Note: the PDK is modified. The flow below ran on IHP SG13G2 with a modified .lib file, in which the cells' delays, pin capacitances and power were randomly rescaled. The results are therefore not those of the original IHP SG13G2. The other PDK files (.lef, .gds, wire RC) are unchanged.

[src/rtl/regarb_pkg.sv]
// Shared constants and request type for the register-bank write arbiter.
// Consumed by regfile_write_arbiter, its interface and regarb_scoreboard.
package regarb_pkg;

  localparam int DEF_DATA_W = 32;
  localparam int DEF_ADDR_W = 4;
  localparam int NUM_REGS   = 16;

  localparam logic REQ_ALU = 1'b0;
  localparam logic REQ_MEM = 1'b1;

  // 'reg' is a reserved word, so the destination field is reg_addr.
  typedef struct packed {
    logic                  valid;
    logic [DEF_ADDR_W-1:0] reg_addr;
    logic [DEF_DATA_W-1:0] data;
  } wb_req_t;

endpackage : regarb_pkg

[src/rtl/regfile_write_arbiter_if.sv]
// Writeback request, reservation and register-bank signals of the write arbiter.
// Handshake: a transfer completes when xValid && xReady at a rising clock edge.
interface regfile_write_arbiter_if
  import regarb_pkg::*;
#(
  parameter int DATA_W = DEF_DATA_W,
  parameter int ADDR_W = DEF_ADDR_W
);

  localparam int NREGS = 1 << ADDR_W;

  logic              AluValid;
  logic [ADDR_W-1:0] AluReg;
  logic [DATA_W-1:0] AluData;
  logic              AluReady;

  logic              MemValid;
  logic [ADDR_W-1:0] MemReg;
  logic [DATA_W-1:0] MemData;
  logic              MemReady;

  logic              ReserveValid;
  logic [ADDR_W-1:0] ReserveReg;

  logic              RegWrite;
  logic [ADDR_W-1:0] WriteRegister;
  logic [DATA_W-1:0] WriteData;
  logic [NREGS-1:0]  Busy;

  modport master (
    output AluValid, AluReg, AluData,
    output MemValid, MemReg, MemData,
    output ReserveValid, ReserveReg,
    input  AluReady, MemReady,
    input  RegWrite, WriteRegister, WriteData, Busy
  );

  modport slave (
    input  AluValid, AluReg, AluData,
    input  MemValid, MemReg, MemData,
    input  ReserveValid, ReserveReg,
    output AluReady, MemReady,
    output RegWrite, WriteRegister, WriteData, Busy
  );

endinterface : regfile_write_arbiter_if

[src/rtl/regarb_scoreboard.sv]
// Pending-write bit per register: reservations set, accepted writebacks clear,
// a same-cycle set beats a clear; register 0 is never marked busy.
module regarb_scoreboard
  import regarb_pkg::*;
#(
  parameter  int ADDR_W = DEF_ADDR_W,
  localparam int NREGS  = 1 << ADDR_W
) (
  input  logic              clock,
  input  logic              reset_n,
  input  logic              i_set_en,
  input  logic [ADDR_W-1:0] i_set_reg,
  input  logic              i_clr_en,
  input  logic [ADDR_W-1:0] i_clr_reg,
  output logic [NREGS-1:0]  o_busy
);

  logic [NREGS-1:0] r_busy;
  logic [NREGS-1:0] w_busy_next;

  always_comb begin
    w_busy_next = r_busy;
    if (i_clr_en) begin
      w_busy_next[i_clr_reg] = 1'b0;
    end
    if (i_set_en) begin
      w_busy_next[i_set_reg] = 1'b1;
    end
    w_busy_next[0] = 1'b0;
  end

  always_ff @(posedge clock) begin
    if (!reset_n) begin
      r_busy <= '0;
    end else begin
      r_busy <= w_busy_next;
    end
  end

  assign o_busy = r_busy;

endmodule : regarb_scoreboard

[src/rtl/regfile_write_arbiter.sv]
// Shares the register bank write port between ALU and load writeback.
// REGARB_ROUND_ROBIN_EN selects round-robin; otherwise MEM wins every contention.
module regfile_write_arbiter
  import regarb_pkg::*;
#(
  parameter int DATA_W = DEF_DATA_W,
  parameter int ADDR_W = DEF_ADDR_W
) (
  input logic                     clock,
  input logic                     reset_n,
  regfile_write_arbiter_if.slave  bus
);

  localparam int NREGS = 1 << ADDR_W;

  wb_req_t w_alu_req;
  wb_req_t w_mem_req;
  wb_req_t w_win_req;

  logic w_alu_ready;
  logic w_mem_ready;
  logic w_fire;

  logic              r_reg_write;
  logic [ADDR_W-1:0] r_write_register;
  logic [DATA_W-1:0] r_write_data;
  logic [NREGS-1:0]  w_busy;

  always_comb begin
    w_alu_req          = '0;
    w_alu_req.valid    = bus.AluValid;
    w_alu_req.reg_addr = bus.AluReg;
    w_alu_req.data     = bus.AluData;
    w_mem_req          = '0;
    w_mem_req.valid    = bus.MemValid;
    w_mem_req.reg_addr = bus.MemReg;
    w_mem_req.data     = bus.MemData;
  end

`ifdef REGARB_ROUND_ROBIN_EN
  logic r_last_gnt;

  always_ff @(posedge clock) begin
    if (!reset_n) begin
      r_last_gnt <= REQ_MEM;
    end else if (w_fire) begin
      r_last_gnt <= w_mem_ready ? REQ_MEM : REQ_ALU;
    end
  end
`endif

  // Ready depends only on the valids and the pointer, never on ReserveValid.
  always_comb begin
    w_alu_ready = 1'b0;
    w_mem_ready = 1'b0;
    if (reset_n) begin
      if (w_alu_req.valid && w_mem_req.valid) begin
`ifdef REGARB_ROUND_ROBIN_EN
        if (r_last_gnt == REQ_ALU) begin
          w_mem_ready = 1'b1;
        end else begin
          w_alu_ready = 1'b1;
        end
`else
        w_mem_ready = 1'b1;
`endif
      end else begin
        w_alu_ready = w_alu_req.valid;
        w_mem_ready = w_mem_req.valid;
      end
    end
  end

  always_comb begin
    w_win_req       = w_mem_ready ? w_mem_req : w_alu_req;
    w_win_req.valid = w_alu_ready | w_mem_ready;
  end

  assign w_fire = w_win_req.valid;

  // Writes to r0 complete the handshake but never reach the bank.
  always_ff @(posedge clock) begin
    if (!reset_n) begin
      r_reg_write      <= 1'b0;
      r_write_register <= '0;
      r_write_data     <= '0;
    end else begin
      r_reg_write <= w_fire && (w_win_req.reg_addr != '0);
      if (w_fire && (w_win_req.reg_addr != '0)) begin
        r_write_register <= w_win_req.reg_addr;
        r_write_data     <= w_win_req.data;
      end
    end
  end

  regarb_scoreboard #(
    .ADDR_W (ADDR_W)
  ) u_scoreboard (
    .clock     (clock),
    .reset_n   (reset_n),
    .i_set_en  (bus.ReserveValid),
    .i_set_reg (bus.ReserveReg),
    .i_clr_en  (w_fire),
    .i_clr_reg (w_win_req.reg_addr),
    .o_busy    (w_busy)
  );

  assign bus.AluReady      = w_alu_ready;
  assign bus.MemReady      = w_mem_ready;
  assign bus.RegWrite      = r_reg_write;
  assign bus.WriteRegister = r_write_register;
  assign bus.WriteData     = r_write_data;
  assign bus.Busy          = w_busy;

endmodule : regfile_write_arbiter
[src/flat_wrapper.sv]
// flat-port wrapper written by rule: the top's interface ports become plain ports
module regfile_write_arbiter_flat import regarb_pkg::*;
#(
  parameter int DATA_W = DEF_DATA_W,
  parameter int ADDR_W = DEF_ADDR_W
)
  (clock, reset_n, bus_AluValid, bus_AluReg, bus_AluData, bus_MemValid, bus_MemReg, bus_MemData, bus_ReserveValid, bus_ReserveReg, bus_AluReady, bus_MemReady, bus_RegWrite, bus_WriteRegister, bus_WriteData, bus_Busy);
  regfile_write_arbiter_if #(.DATA_W(DATA_W), .ADDR_W(ADDR_W)) bus_i ();
  input logic clock;
  input logic reset_n;
  input wire logic [$bits(bus_i.AluValid)-1:0] bus_AluValid;
  input wire logic [$bits(bus_i.AluReg)-1:0] bus_AluReg;
  input wire logic [$bits(bus_i.AluData)-1:0] bus_AluData;
  input wire logic [$bits(bus_i.MemValid)-1:0] bus_MemValid;
  input wire logic [$bits(bus_i.MemReg)-1:0] bus_MemReg;
  input wire logic [$bits(bus_i.MemData)-1:0] bus_MemData;
  input wire logic [$bits(bus_i.ReserveValid)-1:0] bus_ReserveValid;
  input wire logic [$bits(bus_i.ReserveReg)-1:0] bus_ReserveReg;
  output wire logic [$bits(bus_i.AluReady)-1:0] bus_AluReady;
  output wire logic [$bits(bus_i.MemReady)-1:0] bus_MemReady;
  output wire logic [$bits(bus_i.RegWrite)-1:0] bus_RegWrite;
  output wire logic [$bits(bus_i.WriteRegister)-1:0] bus_WriteRegister;
  output wire logic [$bits(bus_i.WriteData)-1:0] bus_WriteData;
  output wire logic [$bits(bus_i.Busy)-1:0] bus_Busy;
  assign bus_i.AluValid = bus_AluValid;
  assign bus_i.AluReg = bus_AluReg;
  assign bus_i.AluData = bus_AluData;
  assign bus_i.MemValid = bus_MemValid;
  assign bus_i.MemReg = bus_MemReg;
  assign bus_i.MemData = bus_MemData;
  assign bus_i.ReserveValid = bus_ReserveValid;
  assign bus_i.ReserveReg = bus_ReserveReg;
  assign bus_AluReady = bus_i.AluReady;
  assign bus_MemReady = bus_i.MemReady;
  assign bus_RegWrite = bus_i.RegWrite;
  assign bus_WriteRegister = bus_i.WriteRegister;
  assign bus_WriteData = bus_i.WriteData;
  assign bus_Busy = bus_i.Busy;
  regfile_write_arbiter #(.DATA_W(DATA_W), .ADDR_W(ADDR_W)) u_core (.clock(clock), .reset_n(reset_n), .bus(bus_i));
endmodule
[config.mk]
export PLATFORM = ihp-sg13g2
export DESIGN_NAME = regfile_write_arbiter_flat
export DESIGN_NICKNAME = d
export VERILOG_FILES = /design/src/rtl/regarb_pkg.sv /design/src/rtl/regfile_write_arbiter_if.sv /design/src/rtl/regarb_scoreboard.sv /design/src/rtl/regfile_write_arbiter.sv /design/src/flat_wrapper.sv
export SDC_FILE = /design/constraint.sdc
export NUM_CORES = 1
export LEC_CHECK = 0
export ABC_AREA = 1
export BUFFER_PORTS_ARGS = -buffer_cell sg13g2_buf_2
export CORE_MARGIN = 20
export CORE_UTILIZATION = 25
export DETAILED_ROUTE_END_ITERATION = 10
export HOLD_SLACK_MARGIN = 0.03
export LIB_FILES = /design/modified/sg13g2_stdcell_typ_1p20V_25C.lib
export PLACE_DENSITY = 0.56
export SLEW_MARGIN = 5
export SYNTH_ARGS = -nofsm -noshare
export SYNTH_HDL_FRONTEND = slang
export SYNTH_SLANG_ARGS = --single-unit
[constraint.sdc]
create_clock -name clock -period 0.8 [get_ports clock]
set_input_delay 0.12 -clock clock [delete_from_list [all_inputs] [get_ports clock]]
set_output_delay 0.12 -clock clock [all_outputs]
set_load 0.02 [all_outputs]
[ihp-sg13g2_excerpts/config.mk]
# Excerpt of ihp-sg13g2/config.mk
# The design's config.mk overrides what is set with ?=.
export DONT_USE_CELLS += \
sg13g2_lgcp_1 \
sg13g2_sighold \
sg13g2_slgcp_1 \
sg13g2_dfrbp_2
export MIN_ROUTING_LAYER    ?= Metal2
export MAX_ROUTING_LAYER    ?= Metal5
[ihp-sg13g2_excerpts/tech.lef]
# Excerpt of ihp-sg13g2/lef/sg13g2_tech.lef
LAYER Metal2
  TYPE ROUTING ;
  DIRECTION VERTICAL ;
  PITCH 0.48 ;
  WIDTH 0.20 ;
END Metal2
LAYER Metal3
  TYPE ROUTING ;
  DIRECTION HORIZONTAL ;
  PITCH 0.42 ;
  WIDTH 0.20 ;
END Metal3
LAYER Metal4
  TYPE ROUTING ;
  DIRECTION VERTICAL ;
  PITCH 0.48 ;
  WIDTH 0.20 ;
END Metal4
LAYER Metal5
  TYPE ROUTING ;
  DIRECTION HORIZONTAL ;
  PITCH 0.42 ;
  WIDTH 0.20 ;
END Metal5
# Excerpt of ihp-sg13g2/lef/sg13g2_stdcell.lef
SITE CoreSite
  CLASS CORE ;
  SIZE 0.48 BY 3.78 ;
END CoreSite
[ihp-sg13g2_excerpts/setRC.tcl]
# Excerpt of ihp-sg13g2/setRC.tcl
# Resistance in kohm and capacitance in pF, per um of wire. Final timing uses extracted values instead.
set_layer_rc -layer Metal2 -resistance 2.53519E-03 -capacitance 1.69121E-04
set_layer_rc -layer Metal3 -resistance 1.54329E-03 -capacitance 1.82832E-04
set_layer_rc -layer Metal4 -resistance 6.31424E-04 -capacitance 1.66454E-04
set_layer_rc -layer Metal5 -resistance 6.84051E-04 -capacitance 8.57431E-05
set_wire_rc -signal -resistance 2.07259E-03 -capacitance 1.73072E-04
set_wire_rc -clock -resistance 2.48603E-03 -capacitance 1.44812E-04
[ihp-sg13g2_excerpts/modified/cells.lib]
/* modified .lib: these are not the original PDK's values */
/* An excerpt, not the whole library; the values are the modified ones that the flow read. It holds,
   for a selection of cell families, the type with the most instances after synthesis of the first
   run. It also covers part of the worst setup path after synthesis of the first run. Delay tables
   are given for some arcs of that path, cut to the rows and columns near its slews and loads.
   Further tables are examples, with their first few index points only. Other cells, attributes and
   tables are omitted. */
/* /design/modified/sg13g2_stdcell_typ_1p20V_25C.lib (modified) */
library (sg13g2_stdcell_typ_1p20V_25C) {
  delay_model : table_lookup;
  capacitive_load_unit (1,pf);
  leakage_power_unit : "1pW";
  time_unit : "1ns";
  voltage_unit : "1V";
  nom_voltage : 1.2;
  power_lut_template (POWER_7x7ds1) {
    variable_1 : input_transition_time;
    variable_2 : total_output_net_capacitance;
  }
  lu_table_template (TIMING_DELAY_7x7ds1) {
    variable_1 : input_net_transition;
    variable_2 : total_output_net_capacitance;
  }
  power_lut_template (passive_POWER_7x1ds1) {
    variable_1 : input_transition_time;
  }
  cell (sg13g2_a21oi_1) {
    area : 9.072;
    cell_leakage_power : 72.1205;
    pin (Y) {
      direction : "output";
      function : "!((A1*A2)+B1)";
      max_capacitance : 0.3;
      timing () {
        related_pin : "A1";
        timing_sense : negative_unate;
        timing_type : combinational;
        cell_rise (TIMING_DELAY_7x7ds1) {
          index_1 ("0.0186, 0.0966");
          index_2 ("0.001, 0.0234");
          values ( \
            "0.0375282, 0.142962", \
            "0.0581182, 0.16893" \
          );
        }
      }
    }
    pin (A1) {
      direction : "input";
      capacitance : 0.0036167;
    }
    pin (A2) {
      direction : "input";
      capacitance : 0.00365939;
    }
    pin (B1) {
      direction : "input";
      capacitance : 0.00345395;
    }
  }
  cell (sg13g2_and2_1) {
    area : 9.072;
    cell_leakage_power : 132.106;
    pin (X) {
      direction : "output";
      function : "(A*B)";
      max_capacitance : 0.3;
      timing () {
        related_pin : "B";
        timing_sense : positive_unate;
        timing_type : combinational;
        cell_rise (TIMING_DELAY_7x7ds1) {
          index_1 ("0.0186, 0.0966, 0.174");
          index_2 ("0.001, 0.0234, 0.039");
          values ( \
            "0.0403927, 0.079633, 0.104479", \
            "0.0580157, 0.097706, 0.122584", \
            "0.0700302, 0.110403, 0.135314" \
          );
        }
      }
    }
    pin (A) {
      direction : "input";
      capacitance : 0.00320363;
    }
    pin (B) {
      direction : "input";
      capacitance : 0.00319551;
    }
  }
  cell (sg13g2_buf_1) {
    area : 7.2576;
    cell_leakage_power : 61.7775;
    pin (X) {
      direction : "output";
      function : "A";
      max_capacitance : 0.3;
    }
    pin (A) {
      direction : "input";
      capacitance : 0.00294241;
    }
  }
  cell (sg13g2_buf_8) {
    area : 23.5872;
    pin (X) {
      direction : "output";
      function : "A";
      max_capacitance : 2.4;
      timing () {
        related_pin : "A";
        timing_sense : positive_unate;
        timing_type : combinational;
        cell_rise (TIMING_DELAY_7x7ds1) {
          index_1 ("0.0186, 0.0966");
          index_2 ("0.001, 0.1872");
          values ( \
            "0.0379919, 0.0875235", \
            "0.0637014, 0.114033" \
          );
        }
        cell_fall (TIMING_DELAY_7x7ds1) {
          index_1 ("0.0186, 0.0966, 0.174");
          index_2 ("0.001, 0.1872");
          values ( \
            "0.0428677, 0.0874371", \
            "0.0681346, 0.113527", \
            "0.0849572, 0.131821" \
          );
        }
      }
    }
    pin (A) {
      direction : "input";
      capacitance : 0.0111355;
    }
  }
  cell (sg13g2_dfrbpq_1) {
    area : 48.9888;
    cell_leakage_power : 296.099;
    pin (Q) {
      direction : "output";
      function : "IQ";
      max_capacitance : 0.3;
      timing () {
        related_pin : "CLK";
        timing_sense : non_unate;
        timing_type : rising_edge;
        cell_rise (TIMING_DELAY_7x7ds1) {
          index_1 ("0.0186, 0.0966, 0.174");
          index_2 ("0.001, 0.0234");
          values ( \
            "0.139118, 0.197185", \
            "0.172556, 0.231135", \
            "0.195401, 0.253873" \
          );
        }
      }
    }
    pin (CLK) {
      direction : "input";
      capacitance : 0.00335131;
      internal_power () {
        rise_power (passive_POWER_7x1ds1) {
          index_1 ("0.0186, 0.0966");
          values ( \
            "0.0086165, 0.00831519" \
          );
        }
      }
    }
    pin (D) {
      direction : "input";
      capacitance : 0.00171774;
    }
    pin (RESET_B) {
      direction : "input";
      capacitance : 0.00615486;
    }
    ff (IQ,IQN) {
      clear : "RESET_B'";
      clocked_on : "CLK";
      next_state : "D";
    }
  }
  cell (sg13g2_inv_1) {
    area : 5.4432;
    cell_leakage_power : 46.6224;
    pin (Y) {
      direction : "output";
      function : "!(A)";
      max_capacitance : 0.3;
      timing () {
        related_pin : "A";
        timing_sense : negative_unate;
        timing_type : combinational;
        cell_rise (TIMING_DELAY_7x7ds1) {
          index_1 ("0.0186, 0.0966, 0.174");
          index_2 ("0.001, 0.0234");
          values ( \
            "0.0168631, 0.0696155", \
            "0.0326634, 0.104451", \
            "0.0405566, 0.132045" \
          );
        }
      }
    }
    pin (A) {
      direction : "input";
      capacitance : 0.00358431;
    }
  }
  cell (sg13g2_nand2_2) {
    area : 10.8864;
    pin (Y) {
      direction : "output";
      function : "!(A*B)";
      max_capacitance : 0.6;
      timing () {
        related_pin : "B";
        timing_sense : negative_unate;
        timing_type : combinational;
        cell_fall (TIMING_DELAY_7x7ds1) {
          index_1 ("0.0186, 0.0966");
          index_2 ("0.001, 0.0468");
          values ( \
            "0.0241487, 0.0958932", \
            "0.041296, 0.12251" \
          );
        }
      }
    }
    pin (A) {
      direction : "input";
      capacitance : 0.0076046;
    }
    pin (B) {
      direction : "input";
      capacitance : 0.00776986;
    }
  }
  cell (sg13g2_nand3_1) {
    area : 9.072;
    cell_leakage_power : 103.75;
    pin (Y) {
      direction : "output";
      function : "!(A*B*C)";
      max_capacitance : 0.3;
      internal_power () {
        related_pin : "C";
        rise_power (POWER_7x7ds1) {
          index_1 ("0.0186, 0.0966, 0.174");
          index_2 ("0.001, 0.0234, 0.039");
          values ( \
            "0.0024215, 0.00243378, 0.00239299", \
            "0.00220291, 0.00232392, 0.00231795", \
            "0.00226457, 0.00226585, 0.00229858" \
          );
        }
      }
    }
    pin (A) {
      direction : "input";
      capacitance : 0.00391649;
    }
    pin (B) {
      direction : "input";
      capacitance : 0.00409291;
    }
    pin (C) {
      direction : "input";
      capacitance : 0.00405167;
    }
  }
  cell (sg13g2_nor2_1) {
    area : 7.2576;
    cell_leakage_power : 86.2404;
    pin (Y) {
      direction : "output";
      function : "!(A+B)";
      max_capacitance : 0.3;
      timing () {
        related_pin : "A";
        timing_sense : negative_unate;
        timing_type : combinational;
        cell_fall (TIMING_DELAY_7x7ds1) {
          index_1 ("0.0186, 0.0966, 0.174");
          index_2 ("0.001, 0.0234");
          values ( \
            "0.016597, 0.0505953", \
            "0.0339482, 0.081343", \
            "0.0438985, 0.104706" \
          );
        }
      }
      internal_power () {
        related_pin : "B";
        rise_power (POWER_7x7ds1) {
          index_1 ("0.0186, 0.0966");
          index_2 ("0.001, 0.0234");
          values ( \
            "0.00188939, 0.00224278", \
            "0.00181883, 0.00202853" \
          );
        }
      }
    }
    pin (A) {
      direction : "input";
      capacitance : 0.00386166;
    }
    pin (B) {
      direction : "input";
      capacitance : 0.00370721;
    }
  }
  cell (sg13g2_nor2b_1) {
    area : 9.072;
    pin (Y) {
      direction : "output";
      function : "!(A+!B_N)";
      max_capacitance : 0.3;
      timing () {
        related_pin : "A";
        timing_sense : negative_unate;
        timing_type : combinational;
        cell_fall (TIMING_DELAY_7x7ds1) {
          index_1 ("0.0186, 0.0966");
          index_2 ("0.001, 0.0234");
          values ( \
            "0.0144308, 0.0486502", \
            "0.0284323, 0.0790601" \
          );
        }
      }
    }
    pin (A) {
      direction : "input";
      capacitance : 0.00371282;
    }
    pin (B_N) {
      direction : "input";
      capacitance : 0.00287773;
    }
  }
  cell (sg13g2_o21ai_1) {
    area : 9.072;
    cell_leakage_power : 113.976;
    pin (Y) {
      direction : "output";
      function : "!((A1+A2)*B1)";
      max_capacitance : 0.3;
      timing () {
        related_pin : "A1";
        timing_sense : negative_unate;
        timing_type : combinational;
        cell_rise (TIMING_DELAY_7x7ds1) {
          index_1 ("0.0186, 0.0966, 0.174");
          index_2 ("0.001, 0.0234, 0.039");
          values ( \
            "0.046789, 0.156539, 0.231689", \
            "0.0667438, 0.179222, 0.25457", \
            "0.0797188, 0.198635, 0.274259" \
          );
        }
      }
    }
    pin (A1) {
      direction : "input";
      capacitance : 0.00380985;
    }
    pin (A2) {
      direction : "input";
      capacitance : 0.00377488;
    }
    pin (B1) {
      direction : "input";
      capacitance : 0.00362688;
    }
  }
  cell (sg13g2_tiehi) {
    area : 7.2576;
    cell_leakage_power : 50.5175;
    pin (L_HI) {
      direction : "output";
      function : "1";
    }
  }
}
Results with the modified .lib:
# --- Use of the excerpt's cells after synthesis of the first run ---
synth_cells_by_type:
  columns: ["cell", "count", "total_area_um2"]
  rows:
  - ["nor2_1", 83, 602.4]
  - ["nor2b_1", 79, 716.7]
  - ["dfrbpq_1", 52, 2547.4]
  - ["nand3_1", 44, 399.2]
  - ["a21oi_1", 32, 290.3]
  - ["buf_1", 15, 108.9]
  - ["buf_8", 9, 212.3]
  - ["inv_1", 8, 43.5]
  - ["nand2_2", 3, 32.7]
  - ["and2_1", 1, 9.1]
  - ["o21ai_1", 1, 9.1]
  - ["tiehi", 1, 7.3]
  - ["other types (8)", 89, 792.9]
  - ["total", 417, 5771.6]

# --- Cell delays on the worst setup path before layout of the first run ---
# No wires, ideal clock.
synth_path_start:
  kind: "input-to-reg"
  input_arrival_ns: 0.1200
synth_path_arcs:
  columns: ["cell", "pins", "edges", "input_transition_ns", "fanout", "load_pF", "arc_delay_ns"]
  rows:
  - ["and2_1", "B->X", "rise->rise", 0.0000, 1, 0.0113, 0.0542]
  - ["buf_8", "A->X", "rise->rise", 0.0332, 9, 0.0504, 0.0560]
  - ["nor2b_1", "A->Y", "rise->fall", 0.0264, 1, 0.0036, 0.0200]
  - ["nor2_1", "B->Y", "fall->rise", 0.0166, 2, 0.0123, 0.0670]
  - ["nand2_2", "B->Y", "rise->fall", 0.0778, 4, 0.0186, 0.0676]
  - ["nor2_2", "B->Y", "fall->rise", 0.0537, 2, 0.0112, 0.0489]
  - ["nor2b_2", "A->Y", "rise->fall", 0.0455, 1, 0.0110, 0.0270]
  - ["buf_8", "A->X", "fall->fall", 0.0236, 10, 0.0582, 0.0582]
  - ["buf_8", "A->X", "fall->fall", 0.0253, 10, 0.0693, 0.0614]
  - ["nor2_2", "B->Y", "fall->rise", 0.0281, 1, 0.0038, 0.0280]
  - ["nor2_1", "A->Y", "rise->fall", 0.0265, 1, 0.0017, 0.0195]
synth_path_end:
  t_arrival_ns: 0.6277
  t_required_ns: 0.6978
  setup_slack_ns: 0.0700

Results with the modified .lib:
==> metrics.md, run 1 <==
| Metric | Value |
|---|---|
| CTS clk-pin slew, worst paths | approximately 20 ps |
| Synth warn | 1 |
| CP Launch Point | reset_n |
| Slew headroom | 0.917 |
| DR iter-0 viols | 117 |
| Share of cells above drive strength 1 | 0.323 |
| Metal4 usage | 0 |
| Core Box Area | 0.0224 mm^2 |
| Avg WL per Cell | 22.9 um |
| Worst VDD drop | between 0.01 and 0.015 V |
| Yosys cell types | 20 |
| Vias post-DR | 3156 |
| Clock H-tree levels | 3 |
| Final setup viols | 0 |
| Arrival @ worst endpoint | 750 ps |
| Max_cap viols | 0 |
| Critical Path Fanout Max | 8 |
| Synth-to-Final Area Change | 38.1% |
| Design Power | 5.59 mW |
| Sink Count | 52 |
| Post-synthesis instance total | 417 |
| Final Slew Violations | 0 |
| DR vias/cell | 4.80 |
| Unrepaired setup endpoints after global routing | no |
| Die X | 192 um |
| Most common cell after layout, fill and taps aside | buf_2 |
| Critical Path RT | approximately 830 ps |
| ANT nets after route | 0 |
| Floorplan row count | 39 |
| CTS root buf | buf_8 |
| Total GRT Usage | 0.0540 |
| Register area share after synthesis | 0.441 |
| Setup CP Type | in2reg |
| Multi-input logic area | 0.00283 mm^2 |
| Final core utilization | 0.356 |
| N_taps | 0 |
| Total CTS buffers | 9 |
| Fillers | 1547 |
| Clk Latency, worst-skew pair | about 120 ps |
| Setup Skew | 0 ps |
| Metal2 usage | 0.132 |
| I/O pin total | 136 |
| Global route hottest layer | Metal2 |
| FMAX | ~1.4 GHz |
| Post-route clock period utilization | 0.904 |
| Reg-to-reg slack, setup | 380 ps |
| Max-fanout violation count | 0 |
| Status | complete, no violations |
| Postcts setup bufs | 0 |
| Largest net degree at the start of global routing | 9 |
| Initial Util | 0.258 |
| Pwr/cell area | 701 mW/mm^2 |
| Worst Tran Pin Value | between 200 and 250 ps |
| Post-CTS sizing | 0 |
| Post-synthesis cell area | ~0.0058 mm^2 |
| CTS Hold Bufs | 0 |
| Vias in the first global route | 3320 |
| Longest Clk Path Bufs | 2 |
| Pre-antenna DRT Iters | 4 |
| Most frequent cells in the layout | buf_2 (146), nor2_1 (83), nor2b_1 (79) |
| DRC Markers | 0 |
| Critical R2R Launch | u_core.bus.WriteRegister[1]$_SDFFE_PN0P_ |
| Syn avg cell area | roughly 14 um^2 |
| Final wirelength | roughly 15000 um |
| #FFs+latches synth | 52 |
| CTS tree | built |
| First-pass GRT wire length | 22200 um |
| Startpoint types | primary input |
| Initial antenna violation count | 0 |
| Lkg Pwr | between 700 and 800 nW |
| Final Hold Vio Count | 0 |
| Setup TNS | 0 ps |
| GR Layer Usage Metal3 | 0.0892 |
| Overflow after GRT | 0 |
| # nets final | 736 |
| Dpl hpwl | 12900 um |
| Tightest Hold Check Type | in2reg |
| Post-layout min period | a little over 700 ps |
| Placer Congestion | 0.534 |
| ANT cells | 0 |
| Worst setup EP type | register |
| Hold_sp | bus_ReserveValid |
| Die area | 0.0368 mm^2 |
| Die Y | 192 um |
| Register area | ~0.0025 mm^2 |
| Port Buf Inserts | 134 |
## layout make-up
class,instances,share of cell area
Clock inverter,4,0.00273
Timing Repair Buffer,201,0.242
Sequential cell,52,0.320
Multi-Input combinational cell,329,0.355
Inverter,9,0.00637
Clock buffer,9,0.0266
Tie cell,53,0.0483
## stage by stage
stage	cell area, um^2	setup slack (ps)	hold slack, ps	std cells
after floorplan	6140	70.0	237	468
after CTS	7970	87.4	175	657
after detailed placement	7740	-54.2	245	644
after global placement	7740	-32.5	243	644
final	7970	77.2	186	657
after global routing	7970	27.4	178	657
## worst max-delay path, stage by stage
cell and delay [ps]:
buf_2 50, and2_1 60, buf_2 60, nor2_1 20, nor2_1 90, nor2_2 40, nand2_2 30, buf_4 70
buf_4 80, nand3_1 60, nand2_1 40, nor2_1 20
## routing by layer
metal	vias to the layer above	wire, um
Metal1	1790	-
Metal2	1348	8020
Metal3	18	6950
Metal4	0	85
Metal5	-	0
## flip-flops by register name, indices dropped and copies added, names as in the netlist
name / cells
u_core.u_scoreboard.o_busy: 15
u_core.bus.WriteRegister: 4
u_core.bus.WriteData: 32
u_core.bus.RegWrite: 1
## path summary, 6_finish.rpt
path / endpoint / cells after the start
worst min register to register: u_core.bus.WriteData[3]$_SDFFE_PN0P_ / 2
worst max register to register: u_core.bus.WriteRegister[1]$_SDFFE_PN0P_ / 3
worst max-delay path: u_core.bus.WriteData[7]$_SDFFE_PN0P_ / 12
worst min-delay path: u_core.u_scoreboard.o_busy[11]$_SDFF_PN0_ / 4
## report_power, final
| part | internal, mW | switching [mW] | total [mW] |
|---|---|---|---|
| Sequential | 2.90 | 0.0736 | 2.98 |
| Clock | 0.713 | 0.809 | 1.52 |
| Combinational | 0.444 | 0.644 | 1.09 |
| Total | 4.06 | 1.53 | 5.59 |
## Yosys cell counts (all sizes together)
| library cell | instances | share of area |
|---|---|---|
| nor2 | 116 | 0.17 |
| nor2b | 80 | 0.13 |
| inv | 9 | 0.0088 |
| nand3 | 44 | 0.069 |
| nor3 | 7 | 0.011 |
| o21ai | 1 | 0.0016 |
| buf | 25 | 0.057 |
| nand4 | 2 | 0.0038 |
| tielo | 1 | 0.0013 |
| nand2 | 46 | 0.060 |
| and2 | 1 | 0.0016 |
| tiehi | 1 | 0.0013 |
| a21oi | 32 | 0.050 |
| dfrbpq | 52 | 0.44 |
## logic make-up after synthesis
| family | after synthesis | share of synthesized area |
|---|---|---|
| flops | 52 | 0.441 |
| other cells | 2 | 0.00251 |
| compound gates | 33 | 0.0519 |
| buf+inv | 34 | 0.0660 |
| simple gates | 296 | 0.438 |
(Power assumes the default switching activity.)
==> run 2, diff against run 1 <==
- CORE_ASPECT_RATIO: not set -> 0.6
- RECOVER_POWER: not set -> 25
Results with the modified .lib:
==> run 2 against run 1 <==
Effect of this change:
- utilization up 0.21 points
- clock-buffer cell count unchanged
- register-to-register slack about the same
- combinational power about the same
- clock power about the same
- sequential share of layout area about the same
- wire length up 4.8%
- first-iteration DRC count down 9.4%
- critical path depth unchanged
- power down 0.37%
- sequential cell count unchanged
==> metrics.md, run 2 (synthesized netlist as in run 1, its figures left out) <==
| Metric | Value |
|---|---|
| Unrepaired setup endpoints after global routing | yes |
| Final worst slack | 33.1 ps (-44.1 ps) |
| DR iter-0 viols | 106 (-9.4%) |
| Setup CP Type | in2reg |
| Terminus of the critical flop-to-flop path | u_core.u_scoreboard.o_busy[3]$_SDFF_PN0_ |
| Die X | 236 um (+23%) |
| CTS clk-pin slew, worst paths | 20 ps (about the same) |
| Lkg Pwr | 784 nW (-0.76%) |
| Port Buf Inserts | 134 (unchanged) |
| Share of cells above drive strength 1 | 0.280 (-0.0430) |
| First-pass GRT wire length | 23600 um (+6.2%) |
| Max_cap viols | 0 (unchanged) |
| Worst VDD drop | 0.0385 V (+160%) |
| Arrival @ worst endpoint | 780 ps (+30 ps) |
| ANT cells | 0 (unchanged) |
| Final cell count without fillers | 665 (+1.2%) |
| Multi-input logic area | 0.00283 mm^2 (unchanged) |
| Largest net degree at the start of global routing | 9 (unchanged) |
| Worst setup EP type | register |
| Startpoint types | primary input |
| Hold Slack | 187 ps (+1.17 ps) |
| Worst Tran Pin Value | 219 ps (+9.62 ps) |
| Setup Skew | 0 ps (unchanged) |
| Floorplan row count | 30 (-23%) |
| Worst Hold End | u_core.u_scoreboard.o_busy[11]$_SDFF_PN0_ |
| Critical R2R Launch | u_core.u_scoreboard.o_busy[3]$_SDFF_PN0_ |
| Final core utilization | 0.359 (+0.00212) |
| Hold_sp | bus_ReserveValid |
| Die area | 0.0372 mm^2 (+1.1%) |
| Final Hold Vio Count | 0 (unchanged) |
| Status | complete, no violations |
| Final Slew Violations | 0 (unchanged) |
| Most frequent cells in the layout | buf_2 (120), nor2_1 (83), nor2b_1 (79) |
| N_taps | 0 (unchanged) |
| Post-layout min period | 767 ps (+44.1 ps) |
| Tightest Hold Check Type | in2reg |
| I/O pin total | 136 (unchanged) |
| Die Y | 158 um (-18%) |
| Most common cell after layout, fill and taps aside | buf_2 |
| # nets final | 744 (+1.1%) |
| Setup TNS | 0 ps (unchanged) |
| Reg2Reg Depth | 3 (unchanged) |
| Post-Place Cells | 648 (+0.62%) |
| FMAX | 1.30 GHz (-5.7%) |
| Clk Latency, worst-skew pair | 120 ps (about the same) |
| Post-route clock period utilization | 0.959 (+0.0551) |
| Fillers | 1515 (-2.1%) |
| Pre-antenna DRT Iters | 4 (unchanged) |
| CTS tree | built |
| Critical Path Fanout Max | 8 (unchanged) |
| Critical Path RT | 820 ps (about the same) |
| Vias in the first global route | 3502 (+5.5%) |
| Placer Congestion | 0.542 (+1.4%) |
| Reg-to-reg slack, setup | 380 ps (about the same) |
| Longest Clk Path Bufs | 2 (unchanged) |
| Sink Count | 52 (unchanged) |
| Hold Path Depth | 4 (unchanged) |
| Total GRT Usage | 0.0572 (+0.00317) |
| Final Cell Area | 0.00796 mm^2 (about the same) |
| Register area | 0.00255 mm^2 (unchanged) |
| Worst path cell trace | buf_2 > nand2_2 > buf_2 > nor2b_1 > nor2_1 > nand2_2 > nor2_2 > nor2b_2 > buf_4 > buf_4 > nor2_2 > nor2_1 |
| Overflow after GRT | 0 (unchanged) |
| Design Power | 5.57 mW (-0.37%) |
| DRC Markers | 0 (unchanged) |
| CTS root buf | buf_8 |
| Total CTS buffers | 9 (unchanged) |
| Max-fanout violation count | 0 (unchanged) |
| Max FFs per register | 32 (unchanged) |
| Initial antenna violation count | 0 (unchanged) |
| Setup WS pre-CTS | -111 ps (-56.4 ps) |
| ANT nets after route | 0 (unchanged) |
| Pwr/cell area | 699 mW/mm^2 (-0.28%) |
| Placed Area | 0.00774 mm^2 (about the same) |
| Final setup viols | 0 (unchanged) |
| Initial Util | 0.260 (+0.00177) |
| Vias post-DR | 3253 (+3.1%) |
| Synth-to-Final Area Change | 38.0% (about the same) |
| Final wirelength | 15800 um (+4.8%) |
| Clock H-tree levels | 3 (unchanged) |
| Core Box Area | 0.0222 mm^2 (-0.68%) |
| Largest stage delay on the critical path | 100 ps (about the same) |
| Dpl hpwl | 13600 um (+5.0%) |
| Worst path slowest cell | nand2_2 |
| Avg WL per Cell | 23.7 um (+3.6%) |
| DR vias/cell | 4.89 (+1.8%) |
| Slew headroom | 0.913 (-0.00384) |
run 2: cell count changes in the layout (fill, tap and decap cells not counted), sizes merged:
| cell | before | now |
|---|---|---|
| buf | 210 | 218 |
run 2: critical path, delay by kind of cell:
family | cells | cell delay, ps
buf+inv | 4 | 300
simple gates | 8 | 360
run 2: final cells by class:
type	instances	share of cell area
Multi-Input combinational cell	329	0.355
Sequential cell	52	0.320
Timing Repair Buffer	209	0.241
Tie cell	53	0.0483
Clock buffer	9	0.0267
Inverter	9	0.00638
Clock inverter	4	0.00273
run 2: power by group:
part | internal (mW) | switching, mW
Clock | 0.712 | 0.778
Sequential | 2.91 | 0.0789
Combinational | 0.438 | 0.656
run 2: worst max-delay path by stage:
| stage | from | end | cells past startpoint |
|---|---|---|---|
| 2_1_floorplan | bus_MemValid | u_core.bus.WriteData[10]$_SDFFE_PN0P_ | 11 |
| 3_3_place_gp | bus_MemValid | u_core.bus.WriteData[9]$_SDFFE_PN0P_ | 12 |
| 3_5_place_dp | bus_MemValid | u_core.bus.WriteData[11]$_SDFFE_PN0P_ | 9 |
| 4_1_cts | bus_MemValid | u_core.bus.WriteData[11]$_SDFFE_PN0P_ | 9 |
| 5_1_grt | bus_MemValid | u_core.bus.WriteData[0]$_SDFFE_PN0P_ | 12 |
| 6_report | bus_MemValid | u_core.bus.WriteData[26]$_SDFFE_PN0P_ | 12 |
run 2: timing repair:
| action | 4_1_cts | 5_1_grt |
|---|---|---|
| setup buffers | 0 | 4 |
| gates resized for setup | 0 | 0 |
| endpoints found under the setup margin | 0 | 10 |
| endpoints found under the hold margin | 0 | 0 |
| hold buffers | 0 | 0 |
run 2: metal layers:
| metal | global-route usage | vias to the layer above | share of wire | wire (um) |
|---|---|---|---|---|
| Metal1 | - | 1799 | - | - |
| Metal2 | 0.132 | 1414 | 0.51 | 8040 |
| Metal3 | 0.100 | 38 | 0.48 | 7550 |
| Metal4 | 0 | 2 | 0.011 | 172 |
| Metal5 | 0 | - | 0.00082 | 13 |
==> run 3, diff against run 2 <==
--- a/config.mk
+++ b/config.mk
@@ -15,5 +15,5 @@
 export LIB_FILES = /design/modified/sg13g2_stdcell_typ_1p20V_25C.lib
 export PLACE_DENSITY = 0.56
-export RECOVER_POWER = 25
+export RECOVER_POWER = 50
 export SLEW_MARGIN = 5
 export SYNTH_ARGS = -nofsm -noshare
==> constraint.sdc (replaced) <==
create_clock -name clock -period 0.8 [get_ports clock]
set_input_delay 0.12 -clock clock [delete_from_list [all_inputs] [get_ports clock]]
set_output_delay 0.12 -clock clock [all_outputs]
set_load 0.05 [all_outputs]
Results with the modified .lib:
==> run 3 against run 2 <==
Effect of this change:
- register-to-register slack better by 20 ps
- critical endpoint is now u_core.bus.WriteData[21]$_SDFFE_PN0P_
- utilization decreased by 0.20 points
- die area did not move
- clock power barely moved
- largest cell class unchanged
- sequential share of layout area grew 0.18 points
- non-clock buffer count is 2 lower
- largest power group unchanged
- hold slack worse by 3.9 ps
- critical path depth is 2 lower
==> metrics.md, run 3 (synthesized netlist as in run 1, its figures left out) <==
| Metric | Value |
|---|---|
| Status | complete, no violations |
| Initial Util | 0.260 (unchanged) |
| Unrepaired setup endpoints after global routing | no |
| Clock H-tree levels | 3 (unchanged) |
| Most frequent cells in the layout | buf_1 (94), buf_2 (91), nor2_1 (83) |
| Metal3 WL post-DR | 7550 um (unchanged) |
| Hold Slack | 184 ps (-3.92 ps) |
| Vias in the first global route | 3580 (+2.2%) |
| Most common cell after layout, fill and taps aside | buf_1 |
| Startpoint types | primary input |
| Final setup viols | 0 (unchanged) |
| Worst VDD drop | 0.0154 V (-60%) |
| Fillers | 1513 (-0.13%) |
| Port Buf Inserts | 134 (unchanged) |
| CTS clk-pin slew, worst paths | 20 ps (about the same) |
| Worst Tran Pin Value | 229 ps (+10.4 ps) |
| Placer Congestion | 0.542 (about the same) |
| Final Slew Violations | 0 (unchanged) |
| Post-route clock period utilization | 0.935 (-0.0240) |
| Final wirelength | 15600 um (-0.85%) |
| Pre-antenna DRT Iters | 4 (unchanged) |
| ANT nets after route | 0 (unchanged) |
| Most used cell along the critical path | buf_1 |
| Worst setup EP type | register |
| Pwr/cell area | 723 mW/mm^2 (+3.4%) |
| Die Y | 158 um (unchanged) |
| Die area | 0.0372 mm^2 (unchanged) |
| Die X | 236 um (unchanged) |
| DR iter-0 viols | 97 (-8.5%) |
| Critical Path RT | 830 ps (about the same) |
| Final core utilization | 0.357 (-0.00204) |
| Max-fanout violation count | 0 (unchanged) |
| # nets final | 742 (-0.27%) |
| Largest net degree at the start of global routing | 9 (unchanged) |
| Floorplan row count | 30 (unchanged) |
| N_taps | 0 (unchanged) |
| Avg WL per Cell | 23.6 um (-0.55%) |
| ANT cells | 0 (unchanged) |
| Slew headroom | 0.909 (-0.00414) |
| CTS root buf | buf_8 |
| Clk Latency, worst-skew pair | 120 ps (about the same) |
| Max FFs per register | 32 (unchanged) |
| First-pass GRT wire length | 23900 um (+1.3%) |
| Vias post-DR | 3184 (-2.1%) |
| Largest stage delay on the critical path | 120 ps (+20 ps) |
| I/O pin total | 136 (unchanged) |
| DR vias/cell | 4.80 (-1.8%) |
| Final Hold Vio Count | 0 (unchanged) |
| Sink Count | 52 (unchanged) |
| Post-CTS sizing | 0 (unchanged) |
| Total GRT Usage | 0.0572 (about the same) |
| Arrival @ worst endpoint | 770 ps (about the same) |
| Longest Clk Path Bufs | 2 (unchanged) |
| Setup TNS | 0 ps (unchanged) |
| Initial antenna violation count | 0 (unchanged) |
| Worst path slowest cell | buf_1 |
| Total CTS buffers | 9 (unchanged) |
| Lkg Pwr | 788 nW (+0.48%) |
| FMAX | 1.34 GHz (+2.6%) |
| Reg-to-reg slack, setup | 400 ps (+20 ps) |
| Synth-to-Final Area Change | 37.2% |
| Worst path cell trace | buf_2 > nand2_2 > buf_1 > buf_1 > buf_1 > nor2b_1 > a21oi_1 > nand3_1 > nand2_1 > nor2_1 |
| CTS Hold Bufs | 0 (unchanged) |
| Share of cells above drive strength 1 | 0.241 (-0.0384) |
| Setup CP Type | in2reg |
| Max_cap viols | 0 (unchanged) |
| CTS tree | built |
| DRC Markers | 0 (unchanged) |
| Setup Skew | 0 ps (unchanged) |
| Tightest Hold Check Type | in2reg |
| DR WL Metal4 | 57 um (-67%) |
| Core Box Area | 0.0222 mm^2 (unchanged) |
| Dpl hpwl | 13600 um (about the same) |
| Critical Path Fanout Max | 7 (-1) |
| Post-layout min period | 748 ps (-19.2 ps) |
| WL Metal2 | 8040 um (about the same) |
| Overflow after GRT | 0 (unchanged) |
run 3: metal layers:
| metal | up-vias | part of all wire | track usage |
|---|---|---|---|
| Metal5 | - | 0 | 0 |
| Metal4 | 0 | 0.0036 | 0 |
| Metal3 | 22 | 0.48 | 0.101 |
| Metal2 | 1364 | 0.51 | 0.131 |
| Metal1 | 1798 | - | - |
run 3: final cells by class:
type / instances / area (um^2) / area share
clock inverter: 4 / 21.8 / 0.00275
multi-input combinational: 329 / 2830 / 0.357
sequential: 52 / 2550 / 0.322
inverter: 9 / 50.8 / 0.00642
timing repair buffer: 207 / 1870 / 0.236
clock buffer: 9 / 212 / 0.0268
tie: 53 / 385 / 0.0486
run 3: what timing repair did:
action	in CTS	in global routing
endpoints found under the setup margin	0	21
setup buffers	0	4
hold endpoints to repair	0	0
run 3: power by group:
| part | internal (mW) | switching, mW |
|---|---|---|
| clock | 0.712 | 0.778 |
| combinational | 0.422 | 0.831 |
| sequential | 2.91 | 0.0769 |
run 3: path summary, 6_finish.rpt:
check | cells after the start | from | to
worst max register to register | 3 | u_core.u_scoreboard.o_busy[2]$_SDFF_PN0_ | u_core.u_scoreboard.o_busy[2]$_SDFF_PN0_
worst min-delay path | 4 | bus_ReserveValid | u_core.u_scoreboard.o_busy[9]$_SDFF_PN0_
worst max-delay path | 10 | reset_n | u_core.bus.WriteData[21]$_SDFFE_PN0P_
worst min register to register | 2 | u_core.bus.WriteData[18]$_SDFFE_PN0P_ | u_core.bus.WriteData[18]$_SDFFE_PN0P_
run 3: critical path, delay by kind of cell:
family                 cells  cell delay (ps)
AO/OA/AOI/OAI              1               90
buffers and inverters      4              330
AND/OR/NAND/NOR            5              220
run 3: through the flow:
stage / area, um^2 / total power, mW / std cells / setup WS, ps
after floorplan: 6140 / 3.82 / 468 / 58.3
after global placement: 7730 / 4.28 / 644 / -83.9
after detailed placement: 7750 / 4.29 / 646 / -111
after CTS: 7980 / 5.84 / 659 / 30.0
after global routing: 7920 / 6.02 / 663 / 0.366
final: 7920 / 5.73 / 663 / 52.3
